This design was run with a modified .lib file in place of the original IHP SG13G2 PDK's. Gate delays, capacitances and power were changed (see the excerpt below), so these are not the results of the original IHP SG13G2. The PDK's .lef, .gds and wire RC files are unchanged.

## config.mk

```make
export PLATFORM = ihp-sg13g2
export DESIGN_NAME = branch_predictor_btb_flat
export DESIGN_NICKNAME = d
export VERILOG_FILES = /design/src/rtl/branch_predictor_btb_if.sv /design/src/rtl/branch_predictor_btb.sv /design/src/flat_wrapper.sv
export SDC_FILE = /design/constraint.sdc
export NUM_CORES = 2
export LEC_CHECK = 0
export ABC_AREA = 1
export BUFFER_PORTS_ARGS = -buffer_cell sg13g2_buf_4
export CAP_MARGIN = 5
export CORE_MARGIN = 20
export CORE_UTILIZATION = 55
export CTS_CLUSTER_SIZE = 6
export DETAILED_ROUTE_END_ITERATION = 7
export LIB_FILES = /design/modified/sg13g2_stdcell_typ_1p20V_25C.lib
export PLACE_DENSITY = 0.74
export SYNTH_ARGS = -nofsm -noshare
export SYNTH_HDL_FRONTEND = slang
export SYNTH_SLANG_ARGS = --single-unit
```

## constraint.sdc

```tcl
create_clock -name clk -period 8.36 [get_ports clk]
set_input_delay 1.254 -clock clk [delete_from_list [all_inputs] [get_ports clk]]
set_output_delay 1.254 -clock clk [all_outputs]
set_load 0.03 [all_outputs]
```

## src/rtl/branch_predictor_btb_if.sv

```systemverilog
// Fetch-side lookup and EX-side training bus between the pipeline and the
// branch target buffer / direction predictor.
interface branch_predictor_btb_if #(
    parameter int GHR_BITS = 6
);
    logic [31:0]         fetch_pc;
    logic                pred_hit;
    logic                pred_taken;
    logic [31:0]         pred_target;
    logic [GHR_BITS-1:0] pred_ghr;
    logic                upd_valid;
    logic [31:0]         upd_pc;
    logic [GHR_BITS-1:0] upd_ghr;
    logic                upd_is_jump;
    logic                upd_taken;
    logic [31:0]         upd_target;
    logic                upd_mispredict;
    logic [31:0]         mispredict_count;

    modport master (
        output fetch_pc, upd_valid, upd_pc, upd_ghr, upd_is_jump, upd_taken,
               upd_target, upd_mispredict,
        input  pred_hit, pred_taken, pred_target, pred_ghr, mispredict_count
    );

    modport slave (
        input  fetch_pc, upd_valid, upd_pc, upd_ghr, upd_is_jump, upd_taken,
               upd_target, upd_mispredict,
        output pred_hit, pred_taken, pred_target, pred_ghr, mispredict_count
    );
endinterface

```

## src/rtl/branch_predictor_btb.sv

```systemverilog
// Direct-mapped BTB with saturating direction counters and optional gshare
// indexing; combinational lookup in IF, training from EX at resolution.
module branch_predictor_btb #(
    parameter int ENTRIES    = 64,
    parameter int TAG_BITS   = 8,
    parameter int CTR_BITS   = 2,
    parameter int USE_GSHARE = 0,
    parameter int GHR_BITS   = 6
) (
    input logic                  clk,
    input logic                  rst,
    branch_predictor_btb_if.slave bus
);
    localparam int IDX = $clog2(ENTRIES);
    localparam logic [CTR_BITS-1:0] CTR_MAX = '1;
    localparam logic [CTR_BITS-1:0] CTR_ONE = CTR_BITS'(1);
    localparam logic [CTR_BITS-1:0] CTR_WT  = CTR_BITS'(1 << (CTR_BITS - 1));
    localparam logic [CTR_BITS-1:0] CTR_WNT = CTR_BITS'((1 << (CTR_BITS - 1)) - 1);

    logic [ENTRIES-1:0]  valid;
    logic [ENTRIES-1:0]  jmp_mem;
    logic [TAG_BITS-1:0] tag_mem [ENTRIES];
    logic [31:0]         tgt_mem [ENTRIES];
    logic [CTR_BITS-1:0] ctr_mem [ENTRIES];
    logic [GHR_BITS-1:0] ghr;
    logic [31:0]         miss_cnt;

    function automatic logic [IDX-1:0] index_of(input logic [31:0] pc,
                                                 input logic [GHR_BITS-1:0] hist);
        logic [IDX-1:0] h;
        h = '0;
        if (USE_GSHARE != 0) h[GHR_BITS-1:0] = hist;
        return pc[IDX+1:2] ^ h;
    endfunction

    function automatic logic [TAG_BITS-1:0] tag_of(input logic [31:0] pc);
        return pc[IDX+TAG_BITS+1:IDX+2];
    endfunction

    logic [IDX-1:0] lk_idx, up_idx;
    logic           lk_hit, up_hit, lk_taken;

    // Lookup indexes with live history; training uses the snapshot that
    // travelled with the instruction so it lands on the entry that predicted it.
    always_comb begin
        lk_idx   = index_of(bus.fetch_pc, ghr);
        lk_hit   = valid[lk_idx] && (tag_mem[lk_idx] == tag_of(bus.fetch_pc));
        lk_taken = lk_hit && (jmp_mem[lk_idx] || ctr_mem[lk_idx][CTR_BITS-1]);
        up_idx   = index_of(bus.upd_pc, bus.upd_ghr);
        up_hit   = valid[up_idx] && (tag_mem[up_idx] == tag_of(bus.upd_pc));
    end

    assign bus.pred_hit         = lk_hit;
    assign bus.pred_taken       = lk_taken;
    assign bus.pred_target      = lk_taken ? tgt_mem[lk_idx] : bus.fetch_pc + 32'd4;
    assign bus.pred_ghr         = ghr;
    assign bus.mispredict_count = miss_cnt;

    always_ff @(posedge clk) begin
        if (rst) begin
            valid    <= '0;
            ghr      <= '0;
            miss_cnt <= '0;
            for (int i = 0; i < ENTRIES; i++) ctr_mem[i] <= CTR_WNT;
        end else if (bus.upd_valid) begin
            if (up_hit) begin
                if (bus.upd_taken) begin
                    if (ctr_mem[up_idx] != CTR_MAX) ctr_mem[up_idx] <= ctr_mem[up_idx] + CTR_ONE;
                    tgt_mem[up_idx] <= bus.upd_target;
                    jmp_mem[up_idx] <= bus.upd_is_jump;
                end else if (ctr_mem[up_idx] != '0) begin
                    ctr_mem[up_idx] <= ctr_mem[up_idx] - CTR_ONE;
                end
            end else if (bus.upd_taken) begin
                valid[up_idx]   <= 1'b1;
                tag_mem[up_idx] <= tag_of(bus.upd_pc);
                tgt_mem[up_idx] <= bus.upd_target;
                jmp_mem[up_idx] <= bus.upd_is_jump;
                ctr_mem[up_idx] <= CTR_WT;
            end
            // A mispredict rebuilds history from the instruction's own snapshot.
            if (!bus.upd_is_jump) begin
                if (bus.upd_mispredict) ghr <= {bus.upd_ghr[GHR_BITS-2:0], bus.upd_taken};
                else                    ghr <= {ghr[GHR_BITS-2:0], bus.upd_taken};
            end
            if (bus.upd_mispredict) miss_cnt <= miss_cnt + 32'd1;
        end
    end

    logic unused_bits;
    assign unused_bits = ^{bus.fetch_pc[31:IDX+TAG_BITS+2], bus.fetch_pc[1:0],
                           bus.upd_pc[31:IDX+TAG_BITS+2], bus.upd_pc[1:0],
                           bus.upd_ghr[GHR_BITS-1]};
endmodule

```

## src/flat_wrapper.sv

```systemverilog
// flat-port wrapper written by rule: the top's interface ports become plain ports
module branch_predictor_btb_flat 
#(
    parameter int ENTRIES    = 64,
    parameter int TAG_BITS   = 8,
    parameter int CTR_BITS   = 2,
    parameter int USE_GSHARE = 0,
    parameter int GHR_BITS   = 6
)
  (clk, rst, bus_fetch_pc, bus_upd_valid, bus_upd_pc, bus_upd_ghr, bus_upd_is_jump, bus_upd_taken, bus_upd_target, bus_upd_mispredict, bus_pred_hit, bus_pred_taken, bus_pred_target, bus_pred_ghr, bus_mispredict_count);
  branch_predictor_btb_if #(.GHR_BITS(GHR_BITS)) bus_i ();
  input logic clk;
  input logic rst;
  input wire logic [$bits(bus_i.fetch_pc)-1:0] bus_fetch_pc;
  input wire logic [$bits(bus_i.upd_valid)-1:0] bus_upd_valid;
  input wire logic [$bits(bus_i.upd_pc)-1:0] bus_upd_pc;
  input wire logic [$bits(bus_i.upd_ghr)-1:0] bus_upd_ghr;
  input wire logic [$bits(bus_i.upd_is_jump)-1:0] bus_upd_is_jump;
  input wire logic [$bits(bus_i.upd_taken)-1:0] bus_upd_taken;
  input wire logic [$bits(bus_i.upd_target)-1:0] bus_upd_target;
  input wire logic [$bits(bus_i.upd_mispredict)-1:0] bus_upd_mispredict;
  output wire logic [$bits(bus_i.pred_hit)-1:0] bus_pred_hit;
  output wire logic [$bits(bus_i.pred_taken)-1:0] bus_pred_taken;
  output wire logic [$bits(bus_i.pred_target)-1:0] bus_pred_target;
  output wire logic [$bits(bus_i.pred_ghr)-1:0] bus_pred_ghr;
  output wire logic [$bits(bus_i.mispredict_count)-1:0] bus_mispredict_count;
  assign bus_i.fetch_pc = bus_fetch_pc;
  assign bus_i.upd_valid = bus_upd_valid;
  assign bus_i.upd_pc = bus_upd_pc;
  assign bus_i.upd_ghr = bus_upd_ghr;
  assign bus_i.upd_is_jump = bus_upd_is_jump;
  assign bus_i.upd_taken = bus_upd_taken;
  assign bus_i.upd_target = bus_upd_target;
  assign bus_i.upd_mispredict = bus_upd_mispredict;
  assign bus_pred_hit = bus_i.pred_hit;
  assign bus_pred_taken = bus_i.pred_taken;
  assign bus_pred_target = bus_i.pred_target;
  assign bus_pred_ghr = bus_i.pred_ghr;
  assign bus_mispredict_count = bus_i.mispredict_count;
  branch_predictor_btb #(.ENTRIES(ENTRIES), .TAG_BITS(TAG_BITS), .CTR_BITS(CTR_BITS), .USE_GSHARE(USE_GSHARE), .GHR_BITS(GHR_BITS)) u_core (.clk(clk), .rst(rst), .bus(bus_i));
endmodule
```

## ihp-sg13g2_excerpts/config.mk

```make
# Some lines of ihp-sg13g2/config.mk
# A value set with ?= is a default, which the design's own settings replace.
export DONT_USE_CELLS += \
sg13g2_lgcp_1 \
sg13g2_sighold \
sg13g2_slgcp_1 \
sg13g2_dfrbp_2
export IO_PLACER_V ?= Metal2
export IO_PLACER_H ?= Metal3
export CORE_MARGIN ?= 17.5
export PLACE_DENSITY ?= 0.65
export MIN_ROUTING_LAYER    ?= Metal2
export MAX_ROUTING_LAYER    ?= Metal5
```

## ihp-sg13g2_excerpts/tech.lef

```lef
# Some lines of ihp-sg13g2/lef/sg13g2_tech.lef
LAYER Metal2
  TYPE ROUTING ;
  DIRECTION VERTICAL ;
  PITCH 0.48 ;
  WIDTH 0.20 ;
END Metal2
LAYER Metal3
  TYPE ROUTING ;
  DIRECTION HORIZONTAL ;
  PITCH 0.42 ;
  WIDTH 0.20 ;
END Metal3
LAYER Metal4
  TYPE ROUTING ;
  DIRECTION VERTICAL ;
  PITCH 0.48 ;
  WIDTH 0.20 ;
END Metal4
LAYER Metal5
  TYPE ROUTING ;
  DIRECTION HORIZONTAL ;
  PITCH 0.42 ;
  WIDTH 0.20 ;
END Metal5
# Some lines of ihp-sg13g2/lef/sg13g2_stdcell.lef
SITE CoreSite
  CLASS CORE ;
  SIZE 0.48 BY 3.78 ;
END CoreSite
```

## ihp-sg13g2_excerpts/setRC.tcl

```tcl
# Some lines of ihp-sg13g2/setRC.tcl
# Resistance in kohm and capacitance in pF, per um of wire. Final timing uses extracted values instead.
set_layer_rc -layer Metal2 -resistance 2.53519E-03 -capacitance 1.69121E-04
set_layer_rc -layer Metal3 -resistance 1.54329E-03 -capacitance 1.82832E-04
set_layer_rc -layer Metal4 -resistance 6.31424E-04 -capacitance 1.66454E-04
set_layer_rc -layer Metal5 -resistance 6.84051E-04 -capacitance 8.57431E-05
set_wire_rc -signal -resistance 2.07259E-03 -capacitance 1.73072E-04
set_wire_rc -clock -resistance 2.48603E-03 -capacitance 1.44812E-04
```

## ihp-sg13g2_excerpts/modified/cells.lib

```liberty
/* modified .lib (not the original values) */
/* Excerpt of the modified library that the flow read. Cells: for some kinds of gate, the type with
   the most total area after synthesis. It also covers part of the worst setup path after synthesis.
   Some of that path's arcs have their delay table, with only the index points near the path's slews
   and loads. The other tables are samples, cut to their first index points. Other cells, attributes
   and tables are omitted. */
/* /design/modified/sg13g2_stdcell_typ_1p20V_25C.lib (modified) */
library (sg13g2_stdcell_typ_1p20V_25C) {
  delay_model : table_lookup;
  capacitive_load_unit (1,pf);
  leakage_power_unit : "1pW";
  time_unit : "1ns";
  voltage_unit : "1V";
  input_threshold_pct_fall : 50;
  input_threshold_pct_rise : 50;
  nom_voltage : 1.2;
  output_threshold_pct_fall : 50;
  output_threshold_pct_rise : 50;
  slew_lower_threshold_pct_fall : 20;
  slew_lower_threshold_pct_rise : 20;
  slew_upper_threshold_pct_fall : 80;
  slew_upper_threshold_pct_rise : 80;
  power_lut_template (POWER_7x7ds1) {
    variable_1 : input_transition_time;
    variable_2 : total_output_net_capacitance;
  }
  lu_table_template (TIMING_DELAY_7x7ds1) {
    variable_1 : input_net_transition;
    variable_2 : total_output_net_capacitance;
  }
  power_lut_template (passive_POWER_7x1ds1) {
    variable_1 : input_transition_time;
  }
  cell (sg13g2_a21oi_1) {
    area : 9.072;
    cell_leakage_power : 128.214;
    pin (Y) {
      direction : "output";
      function : "!((A1*A2)+B1)";
      timing () {
        related_pin : "A1";
        timing_sense : negative_unate;
        timing_type : combinational;
        cell_rise (TIMING_DELAY_7x7ds1) {
          index_1 ("0.0186, 0.0966, 0.174");
          index_2 ("0.001, 0.0234");
          values ( \
            "0.0759945, 0.289499", \
            "0.117689, 0.342082", \
            "0.140513, 0.386292" \
          );
        }
      }
      internal_power () {
        related_pin : "B1";
        rise_power (POWER_7x7ds1) {
          index_1 ("0.0186, 0.0966, 0.174");
          index_2 ("0.001, 0.0234");
          values ( \
            "0.00268983, 0.00322651", \
            "0.00261853, 0.00292801", \
            "0.00280324, 0.0028362" \
          );
        }
      }
    }
    pin (A1) {
      direction : "input";
      capacitance : 0.00253169;
      rise_capacitance : 0.00250817;
      fall_capacitance : 0.00255521;
    }
    pin (A2) {
      direction : "input";
      capacitance : 0.00256157;
      rise_capacitance : 0.00260049;
      fall_capacitance : 0.00252265;
    }
    pin (B1) {
      direction : "input";
      capacitance : 0.00241776;
      rise_capacitance : 0.00247699;
      fall_capacitance : 0.00235854;
    }
  }
  cell (sg13g2_and2_1) {
    area : 9.072;
    cell_leakage_power : 181.645;
    pin (X) {
      direction : "output";
      function : "(A*B)";
      timing () {
        related_pin : "A";
        timing_sense : positive_unate;
        timing_type : combinational;
        cell_rise (TIMING_DELAY_7x7ds1) {
          index_1 ("0.0186, 0.0966");
          index_2 ("0.001, 0.0234");
          values ( \
            "0.0775681, 0.158046", \
            "0.11523, 0.196847" \
          );
        }
      }
    }
    pin (A) {
      direction : "input";
      capacitance : 0.00236458;
      rise_capacitance : 0.00236626;
      fall_capacitance : 0.00236289;
    }
    pin (B) {
      direction : "input";
      capacitance : 0.00235859;
      rise_capacitance : 0.00240823;
      fall_capacitance : 0.00230895;
    }
  }
  cell (sg13g2_buf_1) {
    area : 7.2576;
    cell_leakage_power : 157.753;
    pin (X) {
      direction : "output";
      function : "A";
    }
    pin (A) {
      direction : "input";
      capacitance : 0.00185598;
      rise_capacitance : 0.00188004;
      fall_capacitance : 0.00183192;
    }
  }
  cell (sg13g2_buf_4) {
    area : 14.5152;
    pin (X) {
      direction : "output";
      function : "A";
      timing () {
        related_pin : "A";
        timing_sense : positive_unate;
        timing_type : combinational;
        cell_fall (TIMING_DELAY_7x7ds1) {
          index_1 ("0.0186, 0.0966, 0.174");
          index_2 ("0.001, 0.0936");
          values ( \
            "0.0805535, 0.163373", \
            "0.1288, 0.212921", \
            "0.160637, 0.247449" \
          );
        }
      }
    }
    pin (A) {
      direction : "input";
      capacitance : 0.00303576;
      rise_capacitance : 0.00316454;
      fall_capacitance : 0.00290699;
    }
  }
  cell (sg13g2_buf_8) {
    area : 23.5872;
    pin (X) {
      direction : "output";
      function : "A";
      timing () {
        related_pin : "A";
        timing_sense : positive_unate;
        timing_type : combinational;
        cell_rise (TIMING_DELAY_7x7ds1) {
          index_1 ("0.0186, 0.0966");
          index_2 ("0.001, 0.1872");
          values ( \
            "0.0720728, 0.166037", \
            "0.120845, 0.216327" \
          );
        }
      }
    }
    pin (A) {
      direction : "input";
      capacitance : 0.00702394;
      rise_capacitance : 0.00714126;
      fall_capacitance : 0.00690663;
    }
  }
  cell (sg13g2_dfrbpq_1) {
    area : 48.9888;
    cell_leakage_power : 464.57;
    pin (Q) {
      direction : "output";
      function : "IQ";
      timing () {
        related_pin : "CLK";
        timing_sense : non_unate;
        timing_type : rising_edge;
        cell_rise (TIMING_DELAY_7x7ds1) {
          index_1 ("0.0186, 0.0966");
          index_2 ("0.001, 0.0234");
          values ( \
            "0.168817, 0.23928", \
            "0.209394, 0.280478" \
          );
        }
      }
    }
    pin (CLK) {
      direction : "input";
      capacitance : 0.00274198;
      rise_capacitance : 0.00293966;
      fall_capacitance : 0.00251136;
      internal_power () {
        rise_power (passive_POWER_7x1ds1) {
          index_1 ("0.0186, 0.0966, 0.174");
          values ( \
            "0.0185586, 0.0179096, 0.017954" \
          );
        }
      }
    }
    pin (D) {
      direction : "input";
      capacitance : 0.00140542;
      rise_capacitance : 0.00139543;
      fall_capacitance : 0.00141542;
    }
    pin (RESET_B) {
      direction : "input";
      capacitance : 0.00503579;
      rise_capacitance : 0.00504562;
      fall_capacitance : 0.0050276;
    }
    ff (IQ,IQN) {
      clear : "RESET_B'";
      clocked_on : "CLK";
      next_state : "D";
    }
  }
  cell (sg13g2_inv_1) {
    area : 5.4432;
    cell_leakage_power : 86.3144;
    pin (Y) {
      direction : "output";
      function : "!(A)";
      timing () {
        related_pin : "A";
        timing_sense : negative_unate;
        timing_type : combinational;
        cell_rise (TIMING_DELAY_7x7ds1) {
          index_1 ("0.0186, 0.0966, 0.174");
          index_2 ("0.001, 0.0234");
          values ( \
            "0.0220042, 0.0908397", \
            "0.0426217, 0.136296", \
            "0.0529215, 0.172302" \
          );
        }
      }
    }
    pin (A) {
      direction : "input";
      capacitance : 0.00278143;
      rise_capacitance : 0.00283162;
      fall_capacitance : 0.00273124;
    }
  }
  cell (sg13g2_mux2_1) {
    area : 18.144;
    cell_leakage_power : 339.948;
    pin (X) {
      direction : "output";
      function : "(!S*A0)+(S*A1)";
      timing () {
        related_pin : "A0";
        timing_sense : positive_unate;
        timing_type : combinational;
        cell_rise (TIMING_DELAY_7x7ds1) {
          index_1 ("0.0186, 0.0966");
          index_2 ("0.001, 0.0234");
          values ( \
            "0.119754, 0.2268", \
            "0.173586, 0.281136" \
          );
        }
      }
    }
    pin (A0) {
      direction : "input";
      capacitance : 0.00228005;
      rise_capacitance : 0.00231487;
      fall_capacitance : 0.00224523;
    }
    pin (A1) {
      direction : "input";
      capacitance : 0.00236538;
      rise_capacitance : 0.00240006;
      fall_capacitance : 0.0023307;
    }
    pin (S) {
      direction : "input";
      capacitance : 0.00414125;
      rise_capacitance : 0.0041792;
      fall_capacitance : 0.0041033;
    }
  }
  cell (sg13g2_nand2_1) {
    area : 7.2576;
    cell_leakage_power : 108.057;
    pin (Y) {
      direction : "output";
      function : "!(A*B)";
    }
    pin (A) {
      direction : "input";
      capacitance : 0.00239532;
      rise_capacitance : 0.00242994;
      fall_capacitance : 0.0023607;
    }
    pin (B) {
      direction : "input";
      capacitance : 0.00247184;
      rise_capacitance : 0.0025697;
      fall_capacitance : 0.00237397;
    }
  }
  cell (sg13g2_nand2_2) {
    area : 10.8864;
    pin (Y) {
      direction : "output";
      function : "!(A*B)";
      timing () {
        related_pin : "A";
        timing_sense : negative_unate;
        timing_type : combinational;
        cell_fall (TIMING_DELAY_7x7ds1) {
          index_1 ("0.0186, 0.0966, 0.174, 0.3294, 0.6408");
          index_2 ("0.001, 0.0468");
          values ( \
            "0.044692, 0.206864", \
            "0.0783494, 0.273515", \
            "0.0973396, 0.331407", \
            "0.1229, 0.422491", \
            "0.159939, 0.558237" \
          );
        }
      }
    }
    pin (A) {
      direction : "input";
      capacitance : 0.00464104;
      rise_capacitance : 0.0047179;
      fall_capacitance : 0.00456419;
    }
    pin (B) {
      direction : "input";
      capacitance : 0.0047419;
      rise_capacitance : 0.00494042;
      fall_capacitance : 0.00454338;
    }
  }
  cell (sg13g2_nand3_1) {
    area : 9.072;
    pin (Y) {
      direction : "output";
      function : "!(A*B*C)";
      timing () {
        related_pin : "A";
        timing_sense : negative_unate;
        timing_type : combinational;
        cell_fall (TIMING_DELAY_7x7ds1) {
          index_1 ("0.0186, 0.0966, 0.174, 0.3294");
          index_2 ("0.001, 0.0234, 0.039");
          values ( \
            "0.0707267, 0.290191, 0.440023", \
            "0.111767, 0.3495, 0.500185", \
            "0.137869, 0.40625, 0.559916", \
            "0.174115, 0.501043, 0.66996" \
          );
        }
      }
    }
    pin (A) {
      direction : "input";
      capacitance : 0.00239021;
      rise_capacitance : 0.00242006;
      fall_capacitance : 0.00236035;
    }
    pin (B) {
      direction : "input";
      capacitance : 0.00249788;
      rise_capacitance : 0.00258538;
      fall_capacitance : 0.00241038;
    }
    pin (C) {
      direction : "input";
      capacitance : 0.00247271;
      rise_capacitance : 0.00257321;
      fall_capacitance : 0.00237221;
    }
  }
  cell (sg13g2_nor2_1) {
    area : 7.2576;
    cell_leakage_power : 96.1913;
    pin (Y) {
      direction : "output";
      function : "!(A+B)";
      timing () {
        related_pin : "A";
        timing_sense : negative_unate;
        timing_type : combinational;
        cell_rise (TIMING_DELAY_7x7ds1) {
          index_1 ("0.0186, 0.0966");
          index_2 ("0.0234, 0.039, 0.0648");
          values ( \
            "0.183292, 0.278458, 0.435532", \
            "0.216282, 0.311768, 0.469478" \
          );
        }
      }
      internal_power () {
        related_pin : "B";
        rise_power (POWER_7x7ds1) {
          index_1 ("0.0186, 0.0966");
          index_2 ("0.001, 0.0234, 0.039");
          values ( \
            "0.00328496, 0.00389937, 0.00390306", \
            "0.00316228, 0.00352688, 0.00357911" \
          );
        }
      }
    }
    pin (A) {
      direction : "input";
      capacitance : 0.00349678;
      rise_capacitance : 0.00346401;
      fall_capacitance : 0.00352956;
    }
    pin (B) {
      direction : "input";
      capacitance : 0.00335692;
      rise_capacitance : 0.00344169;
      fall_capacitance : 0.00327214;
    }
  }
  cell (sg13g2_nor2_2) {
    area : 10.8864;
    pin (Y) {
      direction : "output";
      function : "!(A+B)";
      timing () {
        related_pin : "A";
        timing_sense : negative_unate;
        timing_type : combinational;
        cell_rise (TIMING_DELAY_7x7ds1) {
          index_1 ("0.0186, 0.0966, 0.174");
          index_2 ("0.001, 0.0234");
          values ( \
            "0.0417583, 0.112575", \
            "0.0664918, 0.145112", \
            "0.0790658, 0.170374" \
          );
        }
      }
    }
    pin (A) {
      direction : "input";
      capacitance : 0.00667382;
      rise_capacitance : 0.00662124;
      fall_capacitance : 0.0067264;
    }
    pin (B) {
      direction : "input";
      capacitance : 0.00644497;
      rise_capacitance : 0.00661379;
      fall_capacitance : 0.00627614;
    }
  }
  cell (sg13g2_o21ai_1) {
    area : 9.072;
    cell_leakage_power : 141.837;
    pin (Y) {
      direction : "output";
      function : "!((A1+A2)*B1)";
      timing () {
        related_pin : "A1";
        timing_sense : negative_unate;
        timing_type : combinational;
        cell_rise (TIMING_DELAY_7x7ds1) {
          index_1 ("0.0186, 0.0966");
          index_2 ("0.001, 0.0234");
          values ( \
            "0.0955833, 0.319787", \
            "0.136348, 0.366126" \
          );
        }
      }
    }
    pin (A1) {
      direction : "input";
      capacitance : 0.00364127;
      rise_capacitance : 0.00374131;
      fall_capacitance : 0.00354123;
    }
    pin (A2) {
      direction : "input";
      capacitance : 0.00360785;
      rise_capacitance : 0.00380974;
      fall_capacitance : 0.00340595;
    }
    pin (B1) {
      direction : "input";
      capacitance : 0.0034664;
      rise_capacitance : 0.00356359;
      fall_capacitance : 0.00336921;
    }
  }
  cell (sg13g2_or4_1) {
    area : 14.5152;
    cell_leakage_power : 171.27;
    pin (X) {
      direction : "output";
      function : "(A+B+C+D)";
      timing () {
        related_pin : "A";
        timing_sense : positive_unate;
        timing_type : combinational;
        cell_rise (TIMING_DELAY_7x7ds1) {
          index_1 ("0.0186, 0.0966");
          index_2 ("0.001, 0.0234");
          values ( \
            "0.10808, 0.219506", \
            "0.177008, 0.288189" \
          );
        }
      }
    }
    pin (A) {
      direction : "input";
      capacitance : 0.00305366;
      rise_capacitance : 0.0030692;
      fall_capacitance : 0.00303812;
    }
    pin (B) {
      direction : "input";
      capacitance : 0.00294664;
      rise_capacitance : 0.00298805;
      fall_capacitance : 0.00290523;
    }
    pin (C) {
      direction : "input";
      capacitance : 0.00290798;
      rise_capacitance : 0.00296814;
      fall_capacitance : 0.00284784;
    }
    pin (D) {
      direction : "input";
      capacitance : 0.0028111;
      rise_capacitance : 0.00293415;
      fall_capacitance : 0.00268805;
    }
  }
  cell (sg13g2_tiehi) {
    area : 7.2576;
    cell_leakage_power : 40.6463;
    pin (L_HI) {
      direction : "output";
      function : "1";
    }
  }
  cell (sg13g2_xnor2_1) {
    area : 14.5152;
    cell_leakage_power : 268.778;
    pin (Y) {
      direction : "output";
      function : "!(A^B)";
      timing () {
        related_pin : "B";
        timing_sense : non_unate;
        timing_type : combinational;
        cell_rise (TIMING_DELAY_7x7ds1) {
          index_1 ("0.0186, 0.0966");
          index_2 ("0.001, 0.0234");
          values ( \
            "0.0509112, 0.194627", \
            "0.0814742, 0.233521" \
          );
        }
      }
    }
    pin (A) {
      direction : "input";
      capacitance : 0.00579044;
      rise_capacitance : 0.00582463;
      fall_capacitance : 0.00575626;
    }
    pin (B) {
      direction : "input";
      capacitance : 0.00524096;
      rise_capacitance : 0.0052629;
      fall_capacitance : 0.00521902;
    }
  }
}
```

The following results are with the modified .lib, not the original.
### After elaboration in Yosys (flattened, before gate mapping)

Memory sizes are Yosys's and may differ from the RTL's.
Cells that the tools add are included.

| operators by class | value |
|---|---|
| $add $sub $neg | 4 |
| magnitude comparators | 3 |
| equality and inequality tests | 3 |
| multiplexer cells | 40 |
| bitwise gates (word level) | 7 |
| reductions and logical operators | 11 |

Operators by type and width:

| operator | count |
|---|---|
| 64-bit bitwise mux | 1 |
| 32-bit two-way mux | 2 |
| 64-bit OR | 1 |
| 32-bit by 1-bit adder with 32-bit output (second input constant) | 1 |
| 32-bit by 3-bit adder with 32-bit output (second input constant) | 1 |
| 1-bit two-way mux | 28 |
| 1-bit binary-select mux with 6-bit select | 3 |
| 8-bit == test | 2 |
| 6-bit by 7-bit < comparator with 1-bit output (second input constant) | 2 |
| 6-bit two-way mux | 2 |
| 1-bit demux with 6-bit select | 1 |
| 6-bit by 1-bit greater-or-equal comparator with 1-bit output (second input constant) | 1 |
| 2-bit two-way mux | 3 |
| 3-bit AND reduction | 2 |
| 1-bit logical AND | 4 |
| 2-bit AND reduction | 2 |
| 1-bit NOT | 3 |
| 1-bit OR | 3 |
| 2-bit by 1-bit adder with 2-bit output (second input constant) | 1 |
| 2-bit inequality test (second input constant) | 1 |
| 2-bit nonzero test | 1 |
| 2-bit OR reduction | 1 |
| 2-bit by 1-bit subtractor with 2-bit output (second input constant) | 1 |
| 1-bit logical OR | 1 |

| word-level totals | value |
|---|---|
| flip-flop bits (word level) | 166 |
| bits in writable memories | 2,688 |
| memories kept | 3 |

Memory list:

| name | depth | width | rd ports | clocked after Yosys merged registers in | wr ports | RTL line | source |
|---|---|---|---|---|---|---|---|
| u_core.tgt_mem | 64 | 32 | 1 | 0 | 1 | branch_predictor_btb.sv:23 | `logic [31:0] tgt_mem [ENTRIES];` |
| u_core.tag_mem | 64 | 8 | 2 | 0 | 1 | branch_predictor_btb.sv:22 | `logic [TAG_BITS-1:0] tag_mem [ENTRIES];` |
| u_core.ctr_mem | 64 | 2 | 2 | 0 | 64 | branch_predictor_btb.sv:24 | `logic [CTR_BITS-1:0] ctr_mem [ENTRIES];` |

### Depth between registers and ports, before layout

An unclocked memory read counts as a cell.

| logic depth | value |
|---|---|
| depth after elaboration | 12 |
| gate-level depth with buffers | 29 |
| mapped depth without buffers | 24 |

### Worst setup path after synthesis

Ideal clock, no wire load.

| timing path | value |
|---|---|
| path type | in2out |
| start point | input port bus_fetch_pc[2] |
| end point | output port bus_pred_target[30] |
| arrival | 4.046 ns |
| required time | 7.106 ns |
| setup slack | 3.060 ns |
| stages | 22 |
| buffers on the path | 6 |
| cells stage by stage | buf_8 -> nand2_2 -> buf_8 -> nor2_2 -> nand3_1 -> buf_4 -> nor4_2 -> nand3_1 -> buf_4 -> nor4_2 -> nand3_1 -> buf_4 -> nor4_2 -> nand2_2 -> nor4_2 -> nand2_2 -> buf_4 -> nor2_2 -> nand2_2 -> xnor2_1 -> nor2_2 -> nor2_1 |

| between the ends | value |
|---|---|
| longest elaborated chain between the ends | 5 |
| elaborated cells between the ends (all ways) | 13 |

Ends and longest elaborated chain:

| item | RTL line | source |
|---|---|---|
| start, declared | flat_wrapper.sv:14 | `input wire logic [$bits(bus_i.fetch_pc)-1:0] bus_fetch_pc;` |
| memory 64 x 8 bit (tied with other cells) | -- |  |
| 8-bit == test (tied with other cells) | branch_predictor_btb.sv:47 | `lk_hit = valid[lk_idx] && (tag_mem[lk_idx] == tag_of(bus.fetch_pc));` |
| 1-bit logical AND or 1-bit logical OR (tied branches) | branch_predictor_btb.sv:47, branch_predictor_btb.sv:48 |  |
| 1-bit logical AND | branch_predictor_btb.sv:48 | `lk_taken = lk_hit && (jmp_mem[lk_idx] \|\| ctr_mem[lk_idx][CTR_BITS-1]);` |
| 32-bit two-way mux (*) | branch_predictor_btb.sv:55 | `assign bus.pred_target = lk_taken ? tgt_mem[lk_idx] : bus.fetch_pc + 32'd4;` |
| end, declared | flat_wrapper.sv:24 | `output wire logic [$bits(bus_i.pred_target)-1:0] bus_pred_target;` |

Mark *: on every way between the ends. The rest lies on a longest branch, timed or not. The select of a mux whose other input is x is not followed.

### Final worst setup path

| timing path | value |
|---|---|
| start point | input port bus_fetch_pc[2] |
| end point | output port bus_pred_target[27] |

Same word-level chain as after synthesis.

### Cells and area after synthesis, for the excerpt's cell types

Cells by type:

| cell type | count | total area (um^2) |
|---|---|---|
| dfrbpq_1 | 2,854 | 139,814.0 |
| a21oi_1 | 3,218 | 29,193.7 |
| nor2_1 | 3,396 | 24,646.8 |
| buf_1 | 1,026 | 7,446.3 |
| nand2_1 | 593 | 4,303.8 |
| inv_1 | 758 | 4,125.9 |
| buf_4 | 216 | 3,135.3 |
| o21ai_1 | 169 | 1,533.2 |
| nand3_1 | 84 | 762.0 |
| buf_8 | 32 | 754.8 |
| and2_1 | 64 | 580.6 |
| xnor2_1 | 21 | 304.8 |
| nand2_2 | 11 | 119.8 |
| mux2_1 | 4 | 72.6 |
| nor2_2 | 4 | 43.5 |
| or4_1 | 3 | 43.5 |
| tiehi | 1 | 7.3 |
| types not in the excerpt (21) | 2,587 | 27,866.2 |
| all cells | 15,041 | 244,754.1 |

### Cell delays on the worst setup path before layout

Ideal clock, no wire load.

| start of the path | value |
|---|---|
| path type | in2out |
| input arrival | 1.2540 ns |

Arcs:

| cell type | timing arc | edge in and out | input slew (ns) | load capacitance (pF) | arc delay (ns) | arrival at the output (ns) |
|---|---|---|---|---|---|---|
| buf_8 | A->X | rise->rise | 0.0000 | 0.0275 | 0.0738 | 1.3278 |
| nand2_2 | A->Y | rise->fall | 0.0340 | 0.0069 | 0.0731 | 1.4009 |
| buf_8 | A->X | fall->fall | 0.0576 | 0.0317 | 0.1194 | 1.5203 |
| nor2_2 | A->Y | fall->rise | 0.0369 | 0.0108 | 0.0795 | 1.5998 |
| nand3_1 | A->Y | rise->fall | 0.0734 | 0.0029 | 0.1193 | 1.7191 |
| buf_4 | A->X | fall->fall | 0.0941 | 0.0122 | 0.1374 | 1.8565 |
| nor4_2 | D->Y | fall->rise | 0.0349 | 0.0087 | 0.1209 | 1.9773 |
| nand3_1 | A->Y | rise->fall | 0.1461 | 0.0029 | 0.1504 | 2.1277 |
| buf_4 | A->X | fall->fall | 0.1140 | 0.0172 | 0.1508 | 2.2785 |
| nor4_2 | D->Y | fall->rise | 0.0406 | 0.0136 | 0.1544 | 2.4328 |
| nand3_1 | A->Y | rise->fall | 0.1857 | 0.0029 | 0.1638 | 2.5967 |
| buf_4 | A->X | fall->fall | 0.1244 | 0.0122 | 0.1505 | 2.7471 |
| nor4_2 | D->Y | fall->rise | 0.0367 | 0.0101 | 0.1305 | 2.8776 |
| nand2_2 | A->Y | rise->fall | 0.1550 | 0.0146 | 0.1596 | 3.0372 |
| nor4_2 | D->Y | fall->rise | 0.1236 | 0.0116 | 0.1678 | 3.2049 |
| nand2_2 | A->Y | rise->fall | 0.1775 | 0.0029 | 0.1077 | 3.3126 |
| buf_4 | A->X | fall->fall | 0.0775 | 0.0203 | 0.1345 | 3.4471 |
| nor2_2 | B->Y | fall->rise | 0.0416 | 0.0134 | 0.0817 | 3.5288 |
| nand2_2 | A->Y | rise->fall | 0.0803 | 0.0114 | 0.1142 | 3.6430 |
| xnor2_1 | B->Y | fall->rise | 0.0903 | 0.0066 | 0.1169 | 3.7600 |
| nor2_2 | B->Y | rise->fall | 0.1016 | 0.0035 | 0.0475 | 3.8075 |
| nor2_1 | A->Y | fall->rise | 0.0531 | 0.0300 | 0.2382 | 4.0457 |

| at the end point | value |
|---|---|
| arrival | 4.0457 ns |
| required time | 7.1060 ns |
| setup slack | 3.0603 ns |

The following results are with the modified .lib, not the original.
==> flow_metrics.tcl <==
set metrics [dict create \
    die_x_um 707 \
    hpwl_um 516000 \
    rows 175 \
    slew_violations 0 \
    grt.total_usage 0.167 \
    irDropWorstVdd_mv 5.81 \
    drt-total-wl_um 675000 \
    synthCells 15000 \
    cpMostUsedCell "buf_1" \
    ys_warn_count 1 \
    drv_fanout 5 \
    final_common_cell "nor2_1" \
    rr_startpoint "u_core.tag_mem[30][1]" \
    dr.pass1.iters 6 \
    path_clk_slew_ns 0.03 \
    maxCapViolCount 0 \
    cts_root_buffer "buf_16" \
    first_iter_violations 10800 \
    grt_pass1_vias 119000 \
    powerDensity_nw_per_um2 193 \
    max_slew_margin 0.507 \
    vias 125000 \
    cts_made_buffers 621 \
    nets 19300 \
    fin_crit_ns 8.02 \
    min_from "u_core.tgt_mem[32][31]" \
    ios 180 \
    rsz0062_at_grt "no" \
    layout_setup_ws_ns 0.342 \
    final.fill_count 20700 \
    cp-startpoint "bus_fetch_pc[2]" \
    post_dp_cell_area_um2 269000 \
    wl_per_cell_um 35.2 \
    syn_avg_cell_area_um2 16.3 \
    final_area_um2 299000 \
    gp_congestion 0.567 \
    viasPerCell 6.50 \
    yosys_register_bits 2854 \
    worstPathArrival_ns 6.76 \
    leakage_nw 9230 \
    hp-class "reg -> reg" \
    grt_pass1_wl_um 971000 \
    worst_slew_pin_slew_ns 1.24 \
    dieArea_um2 500000 \
    cts-hold-fix-buffers 0 \
    drcViolationCount 0 \
    fin_setup_tns_ns 0 \
    synthTopCellsByArea "dfrbpq_1 (57%), a21oi_1 (12%), nor2_1 (10%), a22oi_1 (5.2%), buf_1 (3.0%)" \
    worst_path_max_delay_cell "a221oi_1" \
    finalSetupViolCount 0 \
    cts_tree "built" \
    final_cell_mix "nor2_1 (3,395), a21oi_1 (3,217), dfrbpq_1 (2,854), tiehi (2,854), buf_1 (1,994)" \
    status "finished with violations" \
    violations "fanout limit" \
    startpoint_type "input pin" \
    worstSetupPathType "in -> out" \
    tapCellCount 0 \
    ys_types 38 \
    syn_area_um2 245000 \
    path_cells "buf_4 > inv_2 > nor2_2 > buf_2 > buf_1 > buf_1 > a22oi_1 > a221oi_1 > nor4_1 > nor3_2 > nand2b_1 > nand2_1 > inv_1 > nor3_1 > nand3_1 > nor3_2 > buf_2 > buf_1 > buf_1 > buf_1 > buf_1 > nor2_1 > a21oi_1 > buf_4" \
    insertion_delay_ns 0.64 \
    cp-end-kind "output port" \
    cp.required_ns 7.11 \
    core-area_um2 441000 \
    finalCritPeriodShare 0.959 \
    crit_fanout 8 \
    cpPeakStageDelay_ns 0.59 \
    initial_utilization 0.555 \
    max-clock-path-buffers 4 \
    synth_top_area_share 0.571 \
    grt_start_max_net_pins 17 \
    synthFlopType "dfrbpq_1" \
    antenna_found_initial 11 \
    hold_violations 0 \
    postRouteAntennaNets 0 \
    yosysTopAreaCell "dfrbpq_1" \
    ys_seq_area_frac 0.571 \
    cts_sinks 2854 \
    io_buffers 160 \
    grt-ovfl-total 0 \
    fp.dieH_um 707 \
    max_freq_ghz 0.125 \
    cts_htree_levels 7 \
    pre_cts_ws_ns -0.455 \
    areaGrowthSynthToFinish_pct 22.0 \
    clock_skew_ns 0.0225 \
    layout-drive-gt1-share 0.0482 \
]
cells by family after synthesis:
family	after synthesis	share of synthesized area
AND/OR/NAND/NOR	4977	0.158
buffers and inverters	2341	0.0748
AO/OA/AOI/OAI	4842	0.194
multiplexers	4	0.000297
other	1	0.0000297
XOR/XNOR	22	0.00130
flip-flops	2854	0.571
timing repair:
action / in CTS / in global routing
gates resized for setup: 2 / 2
setup endpoints to repair: 16 / 27
setup buffers: 0 / 3
pin swaps: 0 / 2
cell usage after synthesis (all sizes together), types with 21 or more instances:
library cell,n
dfrbpq,2854
nand3,84
a21oi,3218
nand2,604
o21ai,169
inv,763
nor2,3400
and4,29
nor3,320
nor4,107
nor2b,239
a221oi,256
buf,1578
a22oi,1183
xnor2,21
nand4,76
and2,65
and3,33
worst paths after layout:
| check | endpoint | slack (ns) | depth (start not counted) |
|---|---|---|---|
| setup / recovery | bus_pred_target[27] | 0.34 | 24 |
| hold reg to reg | u_core.tgt_mem[32][31] | 0.34 | 2 |
| setup reg to reg | u_core.tag_mem[46][2] | 3.46 | 17 |
| hold / removal | u_core.tgt_mem[32][31] | 0.34 | 2 |
stage by stage:
stage / hold WS (ns) / power (mW) / util / std cells
2_1_floorplan: 0.318 / 35.2 / - / 17900
3_3_place_gp: 0.330 / 35.8 / 0.609 / 18500
3_5_place_dp: 0.335 / 35.9 / 0.609 / 18500
4_1_cts: 0.345 / 57.5 / 0.677 / 19200
5_1_grt: 0.355 / 58.4 / 0.677 / 19200
6_report: 0.343 / 57.7 / 0.677 / 19200
state kept, by name (all words and copies together) (netlist names):
register                     count
u_core.valid                    64
u_core.tag_mem                 512
u_core.bus.mispredict_count     32
u_core.ctr_mem                 128
u_core.bus.pred_ghr              6
u_core.jmp_mem                  64
u_core.tgt_mem                2048
routing by layer:
metal | track usage | up-vias | wire length, µm
Metal3 | 0.279 | 6957 | 308000
Metal2 | 0.384 | 58500 | 304000
Metal1 | - | 59100 | -
Metal4 | 0.0145 | 308 | 59200
Metal5 | 0.00162 | - | 4170
power breakdown:
group	internal (mW)	switching (mW)	total, mW
clock network	17.4	4.57	22.0
registers	33.2	0.413	33.6
logic	0.851	1.27	2.13
cell type report:
class / count / area (µm²) / share of cell area
Inverter: 763 / 4170 / 0.0140
Sequential cell: 2854 / 140000 / 0.468
Timing Repair Buffer: 2216 / 17400 / 0.0581
Clock inverter: 1 / 7.26 / 0.0000243
Multi-Input combinational cell: 9845 / 86700 / 0.290
Tie cell: 2854 / 20700 / 0.0694
Antenna cell: 10 / 54.4 / 0.000182
Clock buffer: 657 / 29800 / 0.0998
worst max-delay path, delay by kind of cell:
kind | cells | cell delay [ns]
and+or+nand+nor | 9 | 1.69
buffers and inverters | 12 | 2.83
AOI/OAI and AO/OA | 3 | 0.95
Note: power is estimated with default switching activity, not from simulation.
